**src/rtl/fetch_debug_ctrl_pkg.sv**
```systemverilog
// Shared definitions for the fetch-stage debug controller: FSM state
// encoding, ASCII command bytes and the default halt word.
// Optional feature macro used by the design: LOAD_CHECKSUM_EN.
package fetch_dbg_pkg;

    typedef enum logic [2:0] {
        IDLE  = 3'd0,
        LOAD  = 3'd1,
        CHK   = 3'd2,
        ARMED = 3'd3,
        RUN   = 3'd4,
        STEP  = 3'd5
    } state_t;

    localparam logic [7:0] CMD_LOAD = 8'h4C;  // 'L'
    localparam logic [7:0] CMD_CONT = 8'h43;  // 'C'
    localparam logic [7:0] CMD_STEP = 8'h53;  // 'S'
    localparam logic [7:0] CMD_NEXT = 8'h4E;  // 'N'

    localparam logic [31:0] DEFAULT_HALT_WORD = 32'hFFFF_FFFF;

endpackage

```
**src/rtl/fetch_debug_ctrl_if.sv**
```systemverilog
// Bus between the debug controller and its environment: UART receive
// bytes and halt flag in, instruction-memory write port and execution
// control out. The controller takes the slave side.
interface fetch_debug_ctrl_if #(
    parameter int DATA_WIDTH = 32
);
    logic                  i_rx_valid;
    logic [7:0]            i_rx_data;
    logic                  i_haltsignal;
    logic                  o_loading;
    logic [DATA_WIDTH-1:0] o_instruccion;
    logic [DATA_WIDTH-1:0] o_address;
    logic                  o_start;
    logic                  o_step;
    logic                  o_done;
    logic                  o_error;

    modport master (
        output i_rx_valid, i_rx_data, i_haltsignal,
        input  o_loading, o_instruccion, o_address,
        input  o_start, o_step, o_done, o_error
    );

    modport slave (
        input  i_rx_valid, i_rx_data, i_haltsignal,
        output o_loading, o_instruccion, o_address,
        output o_start, o_step, o_done, o_error
    );
endinterface

```
**src/rtl/fetch_debug_ctrl_word_assembler.sv**
```systemverilog
// Packs received bytes MSB-first into words. word_valid is asserted in the
// same cycle as the last byte of a word, with word carrying the complete
// value, so the owner can register it on that edge.
// With LOAD_CHECKSUM_EN defined it also keeps a running XOR of every byte.
module word_assembler #(
    parameter int DATA_WIDTH = 32
) (
    input  logic                  clk,
    input  logic                  srst,
    input  logic                  clear,
    input  logic                  in_valid,
    input  logic [7:0]            in_data,
    output logic                  word_valid,
    output logic [DATA_WIDTH-1:0] word
`ifdef LOAD_CHECKSUM_EN
    ,
    output logic [7:0]            xor_acc
`endif
);
    localparam int BYTES = DATA_WIDTH / 8;

    // Only the bytes before the last one need storing; the last byte is
    // taken straight from the input when the word completes.
    logic [DATA_WIDTH-9:0] shift_reg;
    logic [1:0]            byte_cnt_reg;

    assign word       = {shift_reg, in_data};
    assign word_valid = in_valid && (byte_cnt_reg == 2'(BYTES - 1));

    // Shift register and byte counter; the counter wraps at the word boundary.
    always_ff @(posedge clk) begin
        if (srst || clear) begin
            shift_reg    <= '0;
            byte_cnt_reg <= '0;
        end else if (in_valid) begin
            shift_reg    <= word[DATA_WIDTH-9:0];
            byte_cnt_reg <= (byte_cnt_reg == 2'(BYTES - 1)) ? 2'd0 : byte_cnt_reg + 2'd1;
        end
    end

`ifdef LOAD_CHECKSUM_EN
    logic [7:0] xor_acc_reg;

    assign xor_acc = xor_acc_reg;

    // Running XOR of every byte of the current load.
    always_ff @(posedge clk) begin
        if (srst || clear) begin
            xor_acc_reg <= '0;
        end else if (in_valid) begin
            xor_acc_reg <= xor_acc_reg ^ in_data;
        end
    end
`endif

endmodule

```
**src/rtl/fetch_debug_ctrl.sv**
```systemverilog
// Byte-command controller for the fetch stage: loads a program from UART
// bytes into instruction memory, then runs it freely ('C') or single-steps
// it ('S' followed by 'N' bytes) until the fetch stage reports halt.
// Optional feature macro: LOAD_CHECKSUM_EN (a checksum byte follows the halt word).
module fetch_debug_ctrl
    import fetch_dbg_pkg::*;
#(
    parameter int                    DATA_WIDTH = 32,
    parameter int                    MEM_DEPTH  = 256,
    parameter logic [DATA_WIDTH-1:0] HALT_WORD  = DEFAULT_HALT_WORD
) (
    input  logic                i_clock,
    input  logic                i_reset,
    fetch_debug_ctrl_if.slave   bus
);
    localparam int CW = $clog2(MEM_DEPTH + 1);

    state_t                state_reg, state_next;
    logic [CW-1:0]         count_reg, count_next;
    logic                  loading_reg, loading_next;
    logic [DATA_WIDTH-1:0] instr_reg, instr_next;
    logic [DATA_WIDTH-1:0] addr_reg, addr_next;
    logic                  start_reg, start_next;
    logic                  step_reg, step_next;
    logic                  done_reg, done_next;
    logic                  error_reg, error_next;

    logic                  asm_clear;
    logic                  asm_valid;
    logic                  word_valid;
    logic [DATA_WIDTH-1:0] word;
    logic [CW-1:0]         count_inc;
`ifdef LOAD_CHECKSUM_EN
    logic [7:0]            xor_acc;
`endif

    // Bytes only reach the assembler while a program is being loaded.
    assign asm_valid = bus.i_rx_valid && (state_reg == LOAD);
    assign count_inc = count_reg + CW'(1);

    word_assembler #(
        .DATA_WIDTH (DATA_WIDTH)
    ) u_word_assembler (
        .clk        (i_clock),
        .srst       (i_reset),
        .clear      (asm_clear),
        .in_valid   (asm_valid),
        .in_data    (bus.i_rx_data),
        .word_valid (word_valid),
        .word       (word)
`ifdef LOAD_CHECKSUM_EN
        ,
        .xor_acc    (xor_acc)
`endif
    );

    // State and output registers; reset overrides everything.
    always_ff @(posedge i_clock) begin
        if (i_reset) begin
            state_reg   <= IDLE;
            count_reg   <= '0;
            loading_reg <= 1'b0;
            instr_reg   <= '0;
            addr_reg    <= '0;
            start_reg   <= 1'b0;
            step_reg    <= 1'b0;
            done_reg    <= 1'b0;
            error_reg   <= 1'b0;
        end else begin
            state_reg   <= state_next;
            count_reg   <= count_next;
            loading_reg <= loading_next;
            instr_reg   <= instr_next;
            addr_reg    <= addr_next;
            start_reg   <= start_next;
            step_reg    <= step_next;
            done_reg    <= done_next;
            error_reg   <= error_next;
        end
    end

    // Next-state and next-output decode for the command FSM.
    always_comb begin
        state_next   = state_reg;
        count_next   = count_reg;
        loading_next = 1'b0;
        instr_next   = instr_reg;
        addr_next    = addr_reg;
        start_next   = start_reg;
        step_next    = 1'b0;
        done_next    = done_reg;
        error_next   = error_reg;
        asm_clear    = 1'b0;

        case (state_reg)
            IDLE: begin
                if (bus.i_rx_valid) begin
                    if (bus.i_rx_data == CMD_LOAD) begin
                        state_next = LOAD;
                        done_next  = 1'b0;
                        error_next = 1'b0;
                        count_next = '0;
                        asm_clear  = 1'b1;
                    end else begin
                        error_next = 1'b1;
                    end
                end
            end

            LOAD: begin
                if (word_valid) begin
                    loading_next = 1'b1;
                    instr_next   = word;
                    addr_next    = DATA_WIDTH'({count_reg, 2'b00});
                    count_next   = count_inc;
                    // The halt word is still written; it also ends the load,
                    // even when it lands in the very last memory slot.
                    if (word == HALT_WORD) begin
`ifdef LOAD_CHECKSUM_EN
                        state_next = CHK;
`else
                        state_next = ARMED;
`endif
                    end else if (count_inc == CW'(MEM_DEPTH)) begin
                        error_next = 1'b1;
                        state_next = IDLE;
                    end
                end
            end

            CHK: begin
`ifdef LOAD_CHECKSUM_EN
                if (bus.i_rx_valid) begin
                    if (bus.i_rx_data == xor_acc) begin
                        state_next = ARMED;
                    end else begin
                        error_next = 1'b1;
                        state_next = IDLE;
                    end
                end
`else
                state_next = IDLE;
`endif
            end

            ARMED: begin
                if (bus.i_rx_valid) begin
                    if (bus.i_rx_data == CMD_CONT) begin
                        state_next = RUN;
                        start_next = 1'b1;
                    end else if (bus.i_rx_data == CMD_STEP) begin
                        state_next = STEP;
                    end else begin
                        error_next = 1'b1;
                    end
                end
            end

            // Bytes are ignored while free-running; only halt or reset ends it.
            RUN: begin
                if (bus.i_haltsignal) begin
                    start_next = 1'b0;
                    done_next  = 1'b1;
                    state_next = IDLE;
                end
            end

            // Halt has priority over a coincident 'N'.
            STEP: begin
                if (bus.i_haltsignal) begin
                    done_next  = 1'b1;
                    state_next = IDLE;
                end else if (bus.i_rx_valid && (bus.i_rx_data == CMD_NEXT)) begin
                    step_next = 1'b1;
                end
            end

            default: begin
                state_next = IDLE;
            end
        endcase
    end

    assign bus.o_loading     = loading_reg;
    assign bus.o_instruccion = instr_reg;
    assign bus.o_address     = addr_reg;
    assign bus.o_start       = start_reg;
    assign bus.o_step        = step_reg;
    assign bus.o_done        = done_reg;
    assign bus.o_error       = error_reg;

endmodule

```
**src/flat_wrapper.sv**
```systemverilog
// flat-port wrapper written by rule: the top's interface ports become plain ports
module fetch_debug_ctrl_flat import fetch_dbg_pkg::*;
#(
    parameter int                    DATA_WIDTH = 32,
    parameter int                    MEM_DEPTH  = 256,
    parameter logic [DATA_WIDTH-1:0] HALT_WORD  = DEFAULT_HALT_WORD
)
  (i_clock, i_reset, bus_i_rx_valid, bus_i_rx_data, bus_i_haltsignal, bus_o_loading, bus_o_instruccion, bus_o_address, bus_o_start, bus_o_step, bus_o_done, bus_o_error);
  fetch_debug_ctrl_if #(.DATA_WIDTH(DATA_WIDTH)) bus_i ();
  input  logic i_clock;
  input  logic i_reset;
  input wire logic [$bits(bus_i.i_rx_valid)-1:0] bus_i_rx_valid;
  input wire logic [$bits(bus_i.i_rx_data)-1:0] bus_i_rx_data;
  input wire logic [$bits(bus_i.i_haltsignal)-1:0] bus_i_haltsignal;
  output wire logic [$bits(bus_i.o_loading)-1:0] bus_o_loading;
  output wire logic [$bits(bus_i.o_instruccion)-1:0] bus_o_instruccion;
  output wire logic [$bits(bus_i.o_address)-1:0] bus_o_address;
  output wire logic [$bits(bus_i.o_start)-1:0] bus_o_start;
  output wire logic [$bits(bus_i.o_step)-1:0] bus_o_step;
  output wire logic [$bits(bus_i.o_done)-1:0] bus_o_done;
  output wire logic [$bits(bus_i.o_error)-1:0] bus_o_error;
  assign bus_i.i_rx_valid = bus_i_rx_valid;
  assign bus_i.i_rx_data = bus_i_rx_data;
  assign bus_i.i_haltsignal = bus_i_haltsignal;
  assign bus_o_loading = bus_i.o_loading;
  assign bus_o_instruccion = bus_i.o_instruccion;
  assign bus_o_address = bus_i.o_address;
  assign bus_o_start = bus_i.o_start;
  assign bus_o_step = bus_i.o_step;
  assign bus_o_done = bus_i.o_done;
  assign bus_o_error = bus_i.o_error;
  fetch_debug_ctrl #(.DATA_WIDTH(DATA_WIDTH), .MEM_DEPTH(MEM_DEPTH), .HALT_WORD(HALT_WORD)) u_core (.i_clock(i_clock), .i_reset(i_reset), .bus(bus_i));
endmodule
```
**config.mk**
```make
export PLATFORM = ihp-sg13g2
export DESIGN_NAME = fetch_debug_ctrl_flat
export DESIGN_NICKNAME = d
export VERILOG_FILES = /design/src/rtl/fetch_debug_ctrl_pkg.sv /design/src/rtl/fetch_debug_ctrl_if.sv /design/src/rtl/fetch_debug_ctrl_word_assembler.sv /design/src/rtl/fetch_debug_ctrl.sv /design/src/flat_wrapper.sv
export SDC_FILE = /design/constraint.sdc
export NUM_CORES = 1
export LEC_CHECK = 0
export BUFFER_PORTS_ARGS = -buffer_cell sg13g2_buf_2
export CORE_ASPECT_RATIO = 0.6
export CORE_MARGIN = 25
export CORE_UTILIZATION = 34
export DETAILED_ROUTE_END_ITERATION = 8
export PLACE_DENSITY = 0.63
export REMOVE_ABC_BUFFERS = 1
export SYNTH_ARGS = -nofsm -noshare
export SYNTH_HDL_FRONTEND = slang
export SYNTH_SLANG_ARGS = --single-unit
```
**constraint.sdc**
```tcl
create_clock -name i_clock -period 2 [get_ports i_clock]
set_clock_uncertainty 0.15 [all_clocks]
set_input_delay 0.2 -clock i_clock [delete_from_list [all_inputs] [get_ports i_clock]]
set_output_delay 0.2 -clock i_clock [all_outputs]
set_load 0.05 [all_outputs]
```
; Yosys cells after proc, flatten, opt, wreduce, memory -nomap -nowiden
; Cells that the tools add are included.
[totals]
regBits = 84
in_bits = 12
output_inout_bits = 69
word_cells = 94
[op_classes]
addsub = 2
eq_ne = 24
n_mux = 37
n_bitwise = 2
n_reduce_logical = 18
[ops]
columns = op, count
row1 = $eq 32x32->1 const B, 1
row2 = $eq 8x7->1 const B, 4
row3 = $mux 3, 9
row4 = $mux 9, 3
row5 = $mux 1, 19
row6 = $pmux 9 s2, 1
row7 = $ne 2x2->1 const B, 8
row8 = $pmux 3 s4, 1
row9 = $reduce_and 4->1, 3
row10 = $add 9x1->9 const B, 1
row11 = $eq 9x9->1 const B, 1
row12 = $reduce_and 8->1, 1
row13 = $reduce_and 7->1, 1
row14 = $eq 3x3->1 const B, 2
row15 = $ne 2x1->1 const B, 3
row16 = $reduce_bool 2->1, 3
row17 = $pmux 1 s2, 2
row18 = $reduce_or 2->1, 2
row19 = $eq 3x1->1 const B, 1
row20 = $eq 3x2->1 const B, 1
row21 = $logic_and 1x1->1, 3
row22 = $logic_not 3->1, 1
row23 = $ne 3x1->1 const B, 1
row24 = $ne 3x3->1 const B, 1
row25 = 9 further kinds, 10

; Logic depth before layout (Yosys ltp)
[logic_depth]
word_depth = 6
ltp_mapped = 8
ltp_nobuf = 5

; Cells and area by module
; A second synthesis with hierarchy kept.
[hier_totals]
cells_unflattened = 467
hier_area_um2 = 7602.3
[by_module_without_submodules]
columns = mod, instances, cells_per_inst, area_each_um2, seq_area_each_um2
row1 = fetch_debug_ctrl, 1, 344, 5261.7, 2841.4
row2 = word_assembler, 1, 123, 2340.6, 1273.7

; Worst setup path after synthesis
; No wires, ideal clock.
[synth_timing]
path_kind = input-to-reg
startpoint = input bus_i_rx_data[4]
endpoint = register u_core.count_reg[1]
setup_time_ps = 122
arrival_time_ps = 1028
path_slack_ps = 700
stages = 5
cell_sequence = nand2b_1 nor4_2 nand3_1 a21oi_1 mux2_1
[synth_via]
elab_chain_cells = 3
[synth_lines]
columns = item, line
row1 = start: declaration, flat_wrapper.sv:13  ; input wire logic [$bits(bus_i.i_rx_data)-1:0] bus_i_rx_data;
row2 = $eq 8x7->1, fetch_debug_ctrl.sv:98  ; if (bus.i_rx_data == CMD_LOAD) begin
row3 = $ne 2x1->1 (no line), n/a
row4 = $reduce_and 4->1 (no line), n/a
row5 = end signal: assignment, fetch_debug_ctrl.sv:71  ; count_reg <= count_next;
row6 = end: declaration, fetch_debug_ctrl.sv:19  ; logic [CW-1:0] count_reg, count_next;
; Every way passes these cells.
; A chain may end at the register's enable or synchronous reset.

; Worst setup path after layout
[layout_timing]
startpoint = input bus_i_rx_data[4]
endpoint = register u_core.u_word_assembler.shift_reg[9]
[layout_via]
elab_chain_cells = 5
[layout_lines]
columns = item, line
row1 = $eq 8x7->1, fetch_debug_ctrl.sv:98
row2 = $mux 1, fetch_debug_ctrl.sv:98
row3 = $mux 1, fetch_debug_ctrl.sv:97  ; if (bus.i_rx_valid) begin
row4 = $mux 1, fetch_debug_ctrl.sv:95  ; case (state_reg)
row5 = $logic_or 1x1->1, fetch_debug_ctrl_word_assembler.sv:32  ; if (srst || clear) begin
row6 = end signal: assignment, fetch_debug_ctrl_word_assembler.sv:36  ; shift_reg <= word[DATA_WIDTH-9:0];
row7 = end: declaration, fetch_debug_ctrl_word_assembler.sv:24  ; logic [DATA_WIDTH-9:0] shift_reg;
; Every way passes these cells.

==> impl_summary.log <==
[metrics] largest area contributor in the synthesized netlist: sg13g2_dfrbpq_1
[metrics] maximum VDD drop: just under 7 mV
[metrics] final core utilization: 45.6%
[metrics] CTS Root Buffer Type: sg13g2_buf_8
[metrics] clock latency of the later-clocked register in the worst-skew pair: about 0.30 ns
[metrics] capturing element type of the critical path: flip-flop
[metrics] TritonCTS buffer count: 17
[metrics] wire length per cell: roughly 24 um
[metrics] max-fanout violation count: 1
[metrics] wire length of the first global-routing pass: 23800 um
[metrics] largest cells by area after synthesis: sg13g2_dfrbpq_1, sg13g2_nand2_1, sg13g2_a21oi_1, sg13g2_buf_1, sg13g2_nand4_1
[metrics] core area: ~21000 um^2
[metrics] Reg clk slew, reported paths: around 0.030 ns
[metrics] number of max-cap violations: 0
[metrics] status: finished with violations
[metrics] initial core utilization: 35.5%
[metrics] number of nets with antenna violations after routing: 0
[metrics] initial antenna violation count: 0
[metrics] highest clock rate: 0.552 GHz
[metrics] total routed wirelength: 15600 um
[metrics] Worst Setup SP: bus_i_rx_data[4]
[metrics] Hold WS: 0.0565 ns
[metrics] gr usage total: 5.38%
[metrics] maximum buffer depth of the clock tree: 2
[metrics] x dimension of the die: 240 um
[metrics] Mapped Area: 7360 um^2
[metrics] number of well-tap cells placed: 0
[metrics] area of combinational cells with multiple inputs: 2720 um^2
[metrics] final setup violation count: 0
[metrics] fraction of the cycle the final worst path needs: between 90% and 100%
[metrics] Vias per Instance: 5.22
[metrics] register-to-register setup slack: 0.32 ns
[metrics] violations in the final reports: fanout limit
[metrics] worst r2r path cells: 7
[metrics] die boundary height: around 160 um
[metrics] ratio of cells with drive above 1 in the final layout: 13.1%
[metrics] category of the most critical setup path: primary input to flip-flop
[metrics] via count of the routed design: between 3000 and 4000
[metrics] Port Buf Inserts: between 50 and 60
[metrics] proportion of synthesized chip area in sequential cells: 55.9%
[metrics] area grow syn2layout: 28.5%
[metrics] slowest cell on the critical path: sg13g2_dlygate4sd3_1
[metrics] final global-route overflow total: 0
[metrics] remaining routing DRC violations: 0
[metrics] share of Yosys cell area claimed by the top area cell type: 55.9%
[metrics] worst reg2reg path startpoint: u_core.state_reg[2]
[metrics] pin count of the biggest net entering global routing: 17
[metrics] peak per-stage delay on the critical path: 0.37 ns
[metrics] total chip power: 4.18 mW
[metrics] floorplan die area: 39300 um^2
[metrics] Tightest Hold Check Type: primary input to flip-flop
[metrics] most common library cell in the layout ignoring fill and taps: sg13g2_nand2_1
[metrics] Register Area: 4120 um^2
[metrics] number of primary I/O pins: around 80
[metrics] Min Clock Period, post-route: 1.81 ns
[metrics] standby leakage power: about 750 nW
[metrics] end of the worst register-to-register path: u_core.u_word_assembler.shift_reg[9]
[metrics] count of endpoints failing hold in the final timing report: 0
[metrics] Crit path arrival time: 1.83 ns
[metrics] most frequent cells in the layout: sg13g2_nand2_1, sg13g2_dfrbpq_1, sg13g2_tiehi
[metrics] clock sink count: 84
[metrics] peak fanout along the critical path: 8
[metrics] 1st-pass router iterations: 4
[metrics] actual slew at the worst max-slew pin: ~0.33 ns
[metrics] Metal4 WL post-DR: 125 um
[metrics] kind of launch point of the worst setup path: primary input
[metrics] Power Density: approximately 440 nW/um^2
[metrics] number of DRC markers after the initial detailed-route iteration: 205
[metrics] gate count of the mapped netlist: 462
[metrics] setup repair after global routing missed its margin: false
[metrics] required arrival time at the worst endpoint: 2.02 ns
[metrics] max FFs per register: 32
[metrics] Yosys warning count: 1
[metrics] Clock H-tree levels: 4
[metrics] post-CTS setup buffers: 0
[metrics] Routed Metal3 length: between 7000 and 8000 um
[metrics] Core Rows: 29
[metrics] RePlAce Congestion: 0.502
[metrics] number of storage elements in the synthesis netlist: 84
[metrics] Yosys cell types: 30
[metrics] total half-perimeter wirelength after legalization and detailed placement: between 10000 and 15000 um
[metrics] chain of cells forming the critical path: dlygate4sd3_1 > buf_2 > nand2b_1 > nor4_2 > nand3_1 > nand2b_2 > buf_1 > a21oi_1
[metrics] number of global-route vias before repair: 3554
[metrics] main flop type after synthesis: sg13g2_dfrbpq_1
[metrics] final-layout fill cell count: 1261
[metrics] TritonCTS clock tree: built
[metrics] capturing instance or port of the critical path: u_core.u_word_assembler.shift_reg[9]
[metrics] routed length on Metal2: 7690 um
[metrics] nets: approximately 650
[metrics] average cell area after synthesis: between 15 and 20 um^2
[metrics] count of final max-slew check failures: 0
[metrics] ANT cells: 0
[metrics] Worst slew margin: approximately 87%
[metrics] Top Metal Used: Metal5
[worst min-delay path by stage]
| stage | start | to | slack [ns] | cells after the start |
|---|---|---|---|---|
| after floorplan | i_reset | u_core.bus.o_address[10] | 0.10 | 1 |
| after global placement | u_core.bus.o_instruccion[7] | u_core.bus.o_instruccion[7] | 0.14 | 2 |
| after detailed placement | u_core.bus.o_instruccion[21] | u_core.bus.o_instruccion[21] | 0.14 | 2 |
| after CTS | i_reset | u_core.count_reg[6] | 0.06 | 3 |
| after global routing | i_reset | u_core.count_reg[6] | 0.06 | 3 |
| final | i_reset | u_core.count_reg[6] | 0.06 | 3 |
[Yosys cell counts (3+ instances only)]
cell	n
sg13g2_nand2b_1	4
sg13g2_and4_1	4
sg13g2_o21ai_1	5
sg13g2_nand2_1	145
sg13g2_and2_1	4
sg13g2_mux2_1	5
sg13g2_nor2b_1	3
sg13g2_nand3_1	7
sg13g2_buf_1	37
sg13g2_nand4_1	11
sg13g2_nor4_1	4
sg13g2_buf_8	3
sg13g2_buf_2	11
sg13g2_inv_1	13
sg13g2_nor2_1	12
sg13g2_nor3_1	12
sg13g2_dfrbpq_1	84
sg13g2_a21oi_1	80
sg13g2_a21o_1	5
[per-stage QoR]
stage	setup WS (ns)	TNS (ns)	cell area, um^2	cells
after floorplan	-1.16	-39.37	7680	516
after global placement	0.346	0	8490	611
after detailed placement	0.304	0	8490	611
after CTS	0.205	0	9450	649
after global routing	0.0650	0	9450	649
final	0.189	0	9450	649
[worst max-delay path: cells and delay by family]
kind | cells | cell delay (ns)
AO/OA/AOI/OAI | 1 | 0.06
buffers and inverters | 3 | 0.68
AND/OR/NAND/NOR | 4 | 0.88
[metal layers]
layer,vias to the layer above,track usage [%]
Metal1,1839,-
Metal2,1517,11.9
Metal3,33,9.81
Metal4,2,0
Metal5,-,0
[where the power goes]
part	total (mW)	switching [mW]	internal, mW
combinational	0.125	0.0995	0.0252
clock	1.78	0.561	1.21
sequential	2.28	0.000489	2.28
total	4.18	0.661	3.51
[cells by family after synthesis]
family,synth area share (%)
DFF,55.9
buffers and inverters,6.93
other,0.197
muxes,1.23
and+or+nand+nor,23.6
AOI/OAI and AO/OA,11.5
xor gates and xnor gates,0.592
[what timing repair did]
item / in CTS / in global routing
resized for setup: 0 / 0
hold buffers: 9 / 0
endpoints found under the hold margin: 17 / 0
setup endpoints to repair: 0 / 0
[layout make-up]
type                       instances  area share [%]
sequential                        84            43.5
clock inverter                    12           0.691
timing repair buffer             104            10.2
tie                              107            8.21
multi-input combinational        312            28.7
clock buffer                      17            7.93
inverter                          13           0.749
No activity file was read; power rests on OpenSTA's default activity.
